### config.mk
export PLATFORM = asap7
export DESIGN_NAME = latch_word_serializer
export DESIGN_NICKNAME = d
export VERILOG_FILES = /design/src/rtl/latch_word_serializer.sv
export SDC_FILE = /design/constraint.sdc
export NUM_CORES = 1
export LEC_CHECK = 0
export ABC_AREA = 1
export BUFFER_PORTS_ARGS = -buffer_cell BUFx3_ASAP7_75t_R
export CAP_MARGIN = 30
export CORE_MARGIN = 2
export CORE_UTILIZATION = 40
export CORNER = TC
export DETAILED_ROUTE_END_ITERATION = 10
export PLACE_DENSITY = 0.71
export REMOVE_ABC_BUFFERS = 1
export SLEW_MARGIN = 25
export SYNTH_ARGS = -nofsm -noshare
export SYNTH_HDL_FRONTEND = slang
export SYNTH_SLANG_ARGS = --single-unit
export TNS_END_PERCENT = 20
### constraint.sdc
# times in ps, capacitances in fF
create_clock -name clk -period 345 [get_ports clk]
set_clock_uncertainty 15 [all_clocks]
set_input_delay 51.75 -clock clk [delete_from_list [all_inputs] [get_ports clk]]
set_output_delay 51.75 -clock clk [all_outputs]
set_load 1 [all_outputs]
### src/rtl/latch_word_serializer.sv
// Parallel-in/serial-out stage behind the mux-based latch: captures a word on a
// valid/ready load and shifts it out one bit per accepted serial transfer.
module latch_word_serializer #(
    parameter int WIDTH     = 8,
    parameter bit MSB_FIRST = 1'b1
) (
    input  logic             clk,
    input  logic             rst,
    input  logic             load_valid,
    output logic             load_ready,
    input  logic [WIDTH-1:0] load_data,
    input  logic             ser_ready,
    output logic             ser_valid,
    output logic             ser_data,
    output logic             ser_last,
    output logic             busy,
    output logic             done
);

    localparam int CW = $clog2(WIDTH + 1);
    localparam logic [CW-1:0] LAST_CNT = CW'(WIDTH - 1);

    localparam logic [0:0] IDLE  = 1'b0;
    localparam logic [0:0] SHIFT = 1'b1;

    logic [0:0]       state;
    logic [WIDTH-1:0] sreg;
    logic [WIDTH-1:0] sreg_next;
    logic [WIDTH-1:0] shifted;
    logic [CW-1:0]    cnt;
    logic             load_fire;
    logic             xfer;

    assign busy       = (state == SHIFT);
    assign ser_valid  = busy;
    assign load_ready = (state == IDLE) && !rst;
    assign load_fire  = load_valid && load_ready;
    assign xfer       = ser_valid && ser_ready;
    assign ser_last   = ser_valid && (cnt == LAST_CNT);
    assign ser_data   = ser_valid && (MSB_FIRST ? sreg[WIDTH-1] : sreg[0]);

    // Zero-filled move toward whichever end feeds ser_data.
    assign shifted = MSB_FIRST ? (sreg << 1) : (sreg >> 1);

    for (genvar i = 0; i < WIDTH; i++) begin : g_bit
        assign sreg_next[i] = load_fire ? load_data[i] :
                              (xfer ? shifted[i] : sreg[i]);
    end

    always_ff @(posedge clk or posedge rst) begin
        if (rst) begin
            state <= IDLE;
            sreg  <= '0;
            cnt   <= '0;
            done  <= 1'b0;
        end else begin
            sreg <= sreg_next;
            done <= xfer && ser_last;
            if (load_fire) begin
                state <= SHIFT;
                cnt   <= '0;
            end else if (xfer) begin
                if (ser_last) begin
                    state <= IDLE;
                    cnt   <= '0;
                end else begin
                    cnt <= cnt + 1'b1;
                end
            end
        end
    end

endmodule

======== Word level (Yosys, flattened, before mapping) ========
Index checks and enable logic that the tools add are counted.
word-level totals
  flip-flop bits (word level) ............. 14
  input bits .............................. 12
  output and inout bits ................... 6
cells by class
  add/sub/neg operators ................... 1
  equality and inequality tests ........... 1
  muxes and demuxes ....................... 22
  bitwise operators ....................... 1
  reduce and logical (&&, ||, !) cells .... 10
operators with widths
  kind                   number
  $mux W1                19
  $mux W4                3
  $logic_and A1 B1 Y1    6
  $add A4 B1 Y4 const B  1
  $eq A4 B3 Y1 const B   1
  $reduce_bool A2 Y1     2
  $reduce_and A2 Y1      1
  $logic_not A1 Y1       1
  $not A1 Y1             1

======== Longest topological paths before layout ========
Gate-level depths: netlist of the first run.
  depth after elaboration ................. 5
  gate-level depth with buffers ........... 7
  gate-level depth less buffers ........... 5

======== Worst setup path before layout of the first run ========
No wires, ideal clock.
  path type ............................... reg2reg
  start point ............................. register state (netlist: busy)
  end point ............................... register cnt[3]
  arrival time ............................ 177.8 ps
  data required time ...................... 302.0 ps
  slack ................................... 124.3 ps
  cell stages (with the launch flop) ...... 7
  buffers on the path ..................... 2
  period minus slack after synthesis ...... 220.7 ps
  cell sequence ........................... DFFASRHQNx1 -> BUFx12f -> INVx11 -> NAND2x2 -> BUFx12f -> AO21x2 -> AOI21x1
on the way
  longest elaborated chain between the ends .. 4
  elaborated cells between the ends (all ways) .. 9
  those cells by class .................... mux (3); bitwise (1); reduce/logical (5)
ends and longest elaborated chain
  item                                                      RTL line  source
  from (decl)                                               26        logic [0:0] state;
  from (signal assigned)                                    52        state <= IDLE;
  from (signal assigned)                                    60        state <= SHIFT;
  from (signal assigned)                                    64        state <= IDLE;
  $logic_and A1 B1 Y1 / $not A1 Y1 (equally long branches)  39, 36
  $mux W4 / $logic_and A1 B1 Y1 (equally long branches)     63, 36
  $mux W4 / $logic_and A1 B1 Y1 (equally long branches)     62, 37
  $mux W4 / $reduce_bool A2 Y1 (equally long branches)      n/a
  to (signal assigned)                                      67        cnt <= cnt + 1'b1;
  to (decl)                                                 30        logic [CW-1:0] cnt;
Several ways; a longest one is shown, not always the timed one. The select of a mux whose other input is x is not followed.
A chain may end at the register's enable or synchronous reset.

======== Worst setup path after layout of the first run ========
  start point ............................. register state (netlist: busy)
  end point ............................... output port ser_data
on the way
  longest elaborated chain between the ends .. 1
ends and longest elaborated chain
  item                 RTL line  source
  $logic_and A1 B1 Y1  40        assign ser_data = ser_valid && (MSB_FIRST ? sreg[WIDTH-1] : sreg[0]);
  to (decl)            14        output logic ser_data,
Every way passes these cells.

==> results.sh, run 1 <==
export IMPL_wl_m4_um=15
export IMPL_tightest_slew_ps=89.8
export IMPL_synth_yosys_seq_area_share=0.397
export IMPL_drt_initial_drc_count=2
export IMPL_numCtsBuffers=3
export IMPL_dr_max_layer_used="M5"
export IMPL_routed_wl_um=225
export IMPL_grt_max_degree=16
export IMPL_max_freq_mhz=3470
export IMPL_vias=820
export IMPL_postCtsHoldBufs=0
export IMPL_post_cts_resized=0
export IMPL_place_ws_ps=80.3
export IMPL_die_x_um=9.78
export IMPL_cts_tree="done"
export IMPL_initial_utilization=0.433
export IMPL_maxCapViolations=0
export IMPL_finalPower_mw=0.240
export IMPL_worst_setup_path_type="reg -> out"
export IMPL_dieArea_um2=95.7
export IMPL_ys_warn_count=1
export IMPL_row_count=20
export IMPL_status="finished, final reports clean"
export IMPL_finalHoldViolCount=0
export IMPL_port_buffers=17
export IMPL_drc_errors=0
export IMPL_drt_m2_wl_um=100
export IMPL_fin_crit_sh=0.835
export IMPL_max_slew_margin_rel=0.719
export IMPL_ys_ff_latch=14
export IMPL_drtPass1Iterations=2
export IMPL_cp_max_fo=8
export IMPL_clk_path_buf_depth=2
export IMPL_p_leak_nw=10.4
export IMPL_hpwl_um=187
export IMPL_grt_pass1_wl_um=379
export IMPL_grt_overflow_total=0
export IMPL_postCtsSetupRepairBufs=0
export IMPL_drive_gt1_frac=0.252
export IMPL_vias_per_cell=5.16
export IMPL_grt_setup_unrepaired="false"
export IMPL_wire_per_inst_um=1.42
export IMPL_gp_congestion=0.482
export IMPL_grt_pass1_vias=798
export IMPL_synthCells=87
export IMPL_areaGrowthSynthToFinish_pct=22.8
export IMPL_required_ps=278
export IMPL_hold_path_class="in -> async"
export IMPL_crit_path_end_kind="output port"
export IMPL_powerDensity_mw_per_mm2=14600
export IMPL_cts_sinks=14
export IMPL_clock_latency_ps=42
export IMPL_wl_m3_um=104
export IMPL_drv_slew=0
export IMPL_io_pins=18
export IMPL_fin_nets=132
export IMPL_ant_nets=0
export IMPL_netlist_area_um2=13.4
export IMPL_fin_tns_setup_ps=0
export IMPL_core_area_um2=30.9
export IMPL_peakVddDrop_v=0.00724
export IMPL_clk_pin_slew_ps=25
export IMPL_setup_worst_path_start_class="register"
export IMPL_min_period_ps=288
export IMPL_track_usage=0.0303
export IMPL_report_final_setup_viol=0
export IMPL_ys_types=20
export IMPL_arrival_ps=221
export IMPL_root_buffer="BUFx2"
export IMPL_die_y_um=9.78
export IMPL_n_antenna_cell=0
export IMPL_cts_htree_levels=1
export IMPL_syn_avg_cell_area_um2=0.154
export IMPL_fin_ws_ps=57.0
## worst max-delay path: stages (launching register included)
cell and delay (ps):
DFFASRHQNx1 97, BUFx3 47, NOR2x1 14, BUFx3 19
## routing by layer
layer | track usage | vias to the layer above
M5 | 0.00760 | 0
M2 | 0.0728 | 456
M3 | 0.0551 | 34
M6 | 0 | 0
M4 | 0.0129 | 9
M7 | 0 | -
M1 | - | 321
## Yosys cell counts (all sizes together)
cell	n	area, um^2
BUF	4	0.744
AND4	1	0.102
NAND2	10	0.933
NOR2	11	1.02
DFFASRHQN	14	5.31
TIEHI	1	0.0437
NOR3	7	1.39
INV	15	0.816
OR3	1	0.0875
NAND3	6	0.962
AOI21	12	1.40
OAI21	4	0.467
AO21	1	0.102
## power breakdown
| group | switching, mW | internal [mW] | leakage [nW] | total, mW |
|---|---|---|---|---|
| clock network | 0.0152 | 0.0186 | 0.443 | 0.0338 |
| logic | 0.0726 | 0.0458 | 7.66 | 0.118 |
| registers | 0.0187 | 0.0693 | 2.27 | 0.0880 |
| total | 0.107 | 0.134 | 10.4 | 0.240 |
## per-stage QoR
| stage | area, um^2 | cells | hold slack [ps] | utilization |
|---|---|---|---|---|
| 3_3_place_gp | 16.0 | 155 | 45.3 | 0.518 |
| 5_1_grt | 16.4 | 159 | 6.13 | 0.531 |
| 4_1_cts | 16.4 | 159 | 7.24 | 0.531 |
| 3_5_place_dp | 16.0 | 155 | 46.4 | 0.518 |
| 2_1_floorplan | 13.2 | 96 | 31.0 | - |
| 6_report | 16.4 | 159 | 7.53 | 0.531 |
## final timing paths
| check | startpoint | cells past startpoint | slack (ps) | to |
|---|---|---|---|---|
| max in group asynchronous | rst | 2 | 285 | sreg[0] |
| worst min-delay path | rst | 2 | 8 | sreg[5] |
| worst max register to register | busy | 4 | 81 | sreg[4] |
| worst min register to register | sreg[0] | 1 | 44 | sreg[0] |
| worst max-delay path | busy | 3 | 57 | ser_data |
| min in group clk | load_data[5] | 3 | 10 | sreg[5] |
## cells in the final DEF, fill, tap and decap left out
master       Yosys  routed
BUFx3            0      19
DFFASRHQNx1     14      14
TIEHIx1          1      14
INVx1           13      13
AOI21x1         12      12
NOR2x1          10      10
NAND2x1          9       9
NAND3x1          6       6
NOR3x1           5       5
OAI21x1          4       4
BUFx2            1       3
NOR3x2           2       2
INVx11           1       1
NAND2x2          1       1
NOR2x2           1       1
INVx2            1       1
AO21x2           1       1
OR3x1            1       1
AND4x1           1       1
BUFx8            0       1
## cell type report
type                    instances  area, um^2
flip-flops and latches         14        5.31
repair buffers                 19        1.66
multi-input cells              53        6.46
inverters                      15       0.816
tie cells                      14       0.612
well taps                      40        1.17
clock buffers                   4       0.394
fillers                       180        14.5
## cells by family after synthesis
kind of cell | share of synthesized area
simple gates | 0.336
compound gates | 0.147
buf+inv | 0.117
flops | 0.397
other cells | 0.00327
## flip-flops by register name, indices dropped and copies added, names as in the netlist
register  count
done          1
sreg          8
cnt           4
busy          1
Note: power is estimated with default switching activity, not from simulation.
==> inputs of run 2 (changes only) <==
--- a/config.mk
+++ b/config.mk
@@ -5,14 +5,14 @@
 export SDC_FILE = /design/constraint.sdc
 export NUM_CORES = 1
 export LEC_CHECK = 0
-export ABC_AREA = 1
+export ABC_AREA = 0
 export BUFFER_PORTS_ARGS = -buffer_cell BUFx3_ASAP7_75t_R
 export CAP_MARGIN = 30
 export CORE_MARGIN = 2
 export CORE_UTILIZATION = 40
 export CORNER = TC
 export DETAILED_ROUTE_END_ITERATION = 10
-export PLACE_DENSITY = 0.71
+export PLACE_DENSITY = 0.75
 export REMOVE_ABC_BUFFERS = 1
 export SLEW_MARGIN = 25
 export SYNTH_ARGS = -nofsm -noshare
==> constraint.sdc (replaced) <==
# times in ps, capacitances in fF
create_clock -name clk -period 260 [get_ports clk]
set_clock_uncertainty 15 [all_clocks]
set_input_delay 39 -clock clk [delete_from_list [all_inputs] [get_ports clk]]
set_output_delay 39 -clock clk [all_outputs]
set_load 1 [all_outputs]
==> results.sh, run 2 <==
export IMPL_grt_setup_unrepaired="false"
export IMPL_vias_per_cell=5.32
export IMPL_initial_utilization=0.423
export IMPL_ys_flop_type="DFFASRHQNx1"
export IMPL_cts_sinks=14
export IMPL_hold_path_class="in -> async"
export IMPL_final_cell_mix="BUFx3 (21), DFFASRHQNx1 (14), TIEHIx1 (14)"
export IMPL_worst_setup_path_type="reg -> out"
export IMPL_ys_types=23
export IMPL_setup_worst_path_start_class="register"
export IMPL_fin_crit_sh=0.953
export IMPL_io_pins=18
export IMPL_hpwl_um=163
export IMPL_required_ps=206
export IMPL_cp_slowest_stage_delay_ps=62
export IMPL_clk_pin_slew_ps=23
export IMPL_numCtsBuffers=3
export IMPL_cp_slowest_cell="DFFASRHQNx1"
export IMPL_drive_gt1_frac=0.377
export IMPL_clk_path_buf_depth=2
export IMPL_root_buffer="BUFx2"
export IMPL_fin_nets=120
export IMPL_yosysTopAreaCell="DFFASRHQNx1"
export IMPL_netlist_area_um2=10.2
export IMPL_synthCells=68
export IMPL_arrival_ps=194
export IMPL_crit_path_end_kind="output port"
export IMPL_vias=755
export IMPL_maxCapViolations=0
export IMPL_grt_pass1_vias=693
export IMPL_ff2ff_setup_slack_ps=18
export IMPL_cts_htree_levels=1
export IMPL_report_final_setup_viol=0
export IMPL_dieArea_um2=82.0
export IMPL_synth_commonest_cells="DFFASRHQNx1 (14), INVx1 (12), AND3x1 (9), AO221x1 (5), AND2x2 (4)"
export IMPL_drv_slew=0
export IMPL_drc_errors=0
export IMPL_worst_path_buf_inv=3
export IMPL_synth_top_area_frac=0.519
export IMPL_place_area_um2=13.3
export IMPL_drtPass1Iterations=3
export IMPL_synth_yosys_seq_area_share=0.519
export IMPL_synthMostInstantiatedCell="DFFASRHQNx1"
export IMPL_whs_ps=3.55
export IMPL_regMostFlops="sreg"
export IMPL_reg2regPathDepth=5
export IMPL_fin_tns_setup_ps=0
export IMPL_finalHoldViolCount=0
export IMPL_routed_wl_um=203
export IMPL_port_buffers=17
export IMPL_cp_top_family="flip-flops"
export IMPL_async_flop_share=1.00
export IMPL_cp_max_fo=7
export IMPL_grt_pass1_wl_um=334
export IMPL_n_antenna_cell=0
export IMPL_row_count=18
export IMPL_place_inst=134
export IMPL_ys_ff_latch=14
export IMPL_largestRegisters="sreg: 8 flops, cnt: 4 flops"
export IMPL_ys_warn_count=1
export IMPL_die_y_um=9.05
export IMPL_syn_avg_cell_area_um2=0.150
export IMPL_peakVddDrop_v=0.00747
export IMPL_ant_nets=0
export IMPL_drt_initial_drc_count=35
export IMPL_synth_area_leaders="DFFASRHQNx1 (52%), AND3x1 (7.7%), AO221x1 (7.1%)"
export IMPL_max_freq_mhz=4030
export IMPL_tightest_slew_ps=59.6
export IMPL_p_leak_nw=9.24
export IMPL_r2r_start="busy"
export IMPL_fin_cells=142
export IMPL_status="finished, final reports clean"
export IMPL_multi_input_area_um2=3.89
export IMPL_cp_cell_sequence="BUFx6f, INVx8, AND4x2, BUFx3"
export IMPL_clock_latency_ps=41
export IMPL_core_area_um2=24.1
export IMPL_grt_overflow_total=0
export IMPL_post_cts_resized=0
export IMPL_gp_congestion=0.478
export IMPL_largest_reg_flops=8
export IMPL_reg2reg_to="cnt[2]"
export IMPL_min_period_ps=248
export IMPL_track_usage=0.0323
export IMPL_cts_tree="done"
export IMPL_powerDensity_mw_per_mm2=19700
export IMPL_final_common_cell="BUFx3"
export IMPL_seqCellArea_um2=5.31
export IMPL_grt_max_degree=16
export IMPL_wire_per_inst_um=1.43
export IMPL_max_slew_margin_rel=0.814
export IMPL_fill_cells=134
export IMPL_areaGrowthSynthToFinish_pct=36.5
export IMPL_design_area_um2=14.0
export IMPL_die_x_um=9.05
[run 2: cell count changes in the layout (fill, tap and decap cells not counted), moves of 6 or more]
cell	previous run	this run
AOI21x1	12	1
AND3x1	0	9
NAND2x1	9	2
NOR2x1	10	3
NAND3x1	6	0
[run 2: final cells by class]
type / instances / area share
Timing Repair Buffer: 25 / 0.158
Clock buffer: 3 / 0.0157
Multi-Input combinational cell: 37 / 0.279
Sequential cell: 14 / 0.380
Inverter: 13 / 0.0481
Tie cell: 14 / 0.0439
Tap cell: 36 / 0.0752
[run 2: logic make-up (layout without fill, tap and decap cells)]
logic type,after synthesis,in the layout,share of synthesized area
AND/OR/NAND/NOR,22,22,0.195
XOR/XNOR,1,1,0.0157
buffers and inverters,16,41,0.0956
AO/OA/AOI/OAI,14,14,0.170
other,1,14,0.00428
flip-flops,14,14,0.519
[run 2: worst max-delay path by stage]
stage,start,end,cells past startpoint
6_report,busy,ser_last,4
3_5_place_dp,busy,sreg[4],4
3_3_place_gp,busy,sreg[4],4
2_1_floorplan,busy,sreg[4],4
4_1_cts,busy,ser_last,4
5_1_grt,busy,ser_last,4
[run 2: power breakdown]
part | switching (mW) | internal [mW]
clock network | 0.0184 | 0.0120
registers | 0.0162 | 0.0956
logic | 0.0587 | 0.0745
[run 2: per-layer routing]
metal  part of all wire  GRT usage  vias to the layer above  wire length [um]
M2                 0.37     0.0709                      403                75
M3                 0.46     0.0570                       49                93
M7                    0          0                        -                 0
M5                0.039     0.0139                        0                 8
M4                 0.13     0.0173                       12                26
M6                    0          0                        0                 0
M1                    -          -                      291                 -
[run 2: timing repair]
action,CTS,global route
hold buffers,2,1
setup endpoints to repair,1,0
endpoints found under the hold margin,2,1
setup buffers,2,0
[run 2: stage by stage]
| step | setup slack (ps) | power [mW] | util |
|---|---|---|---|
| after global routing | 4.89 | 0.286 | 0.578 |
| after detailed placement | 14.8 | 0.239 | 0.550 |
| after global placement | 17.7 | 0.237 | 0.550 |
| final | 12.2 | 0.275 | 0.578 |
| after CTS | 12.0 | 0.277 | 0.575 |
| after floorplan | 9.21 | 0.204 | - |
[run 2: worst register-to-register path, delay by kind of cell (launching register included)]
kind | cells | stage delay [ps]
xor+xnor | 1 | 36
buf+inv | 2 | 48
flops | 1 | 62
simple gates | 2 | 67
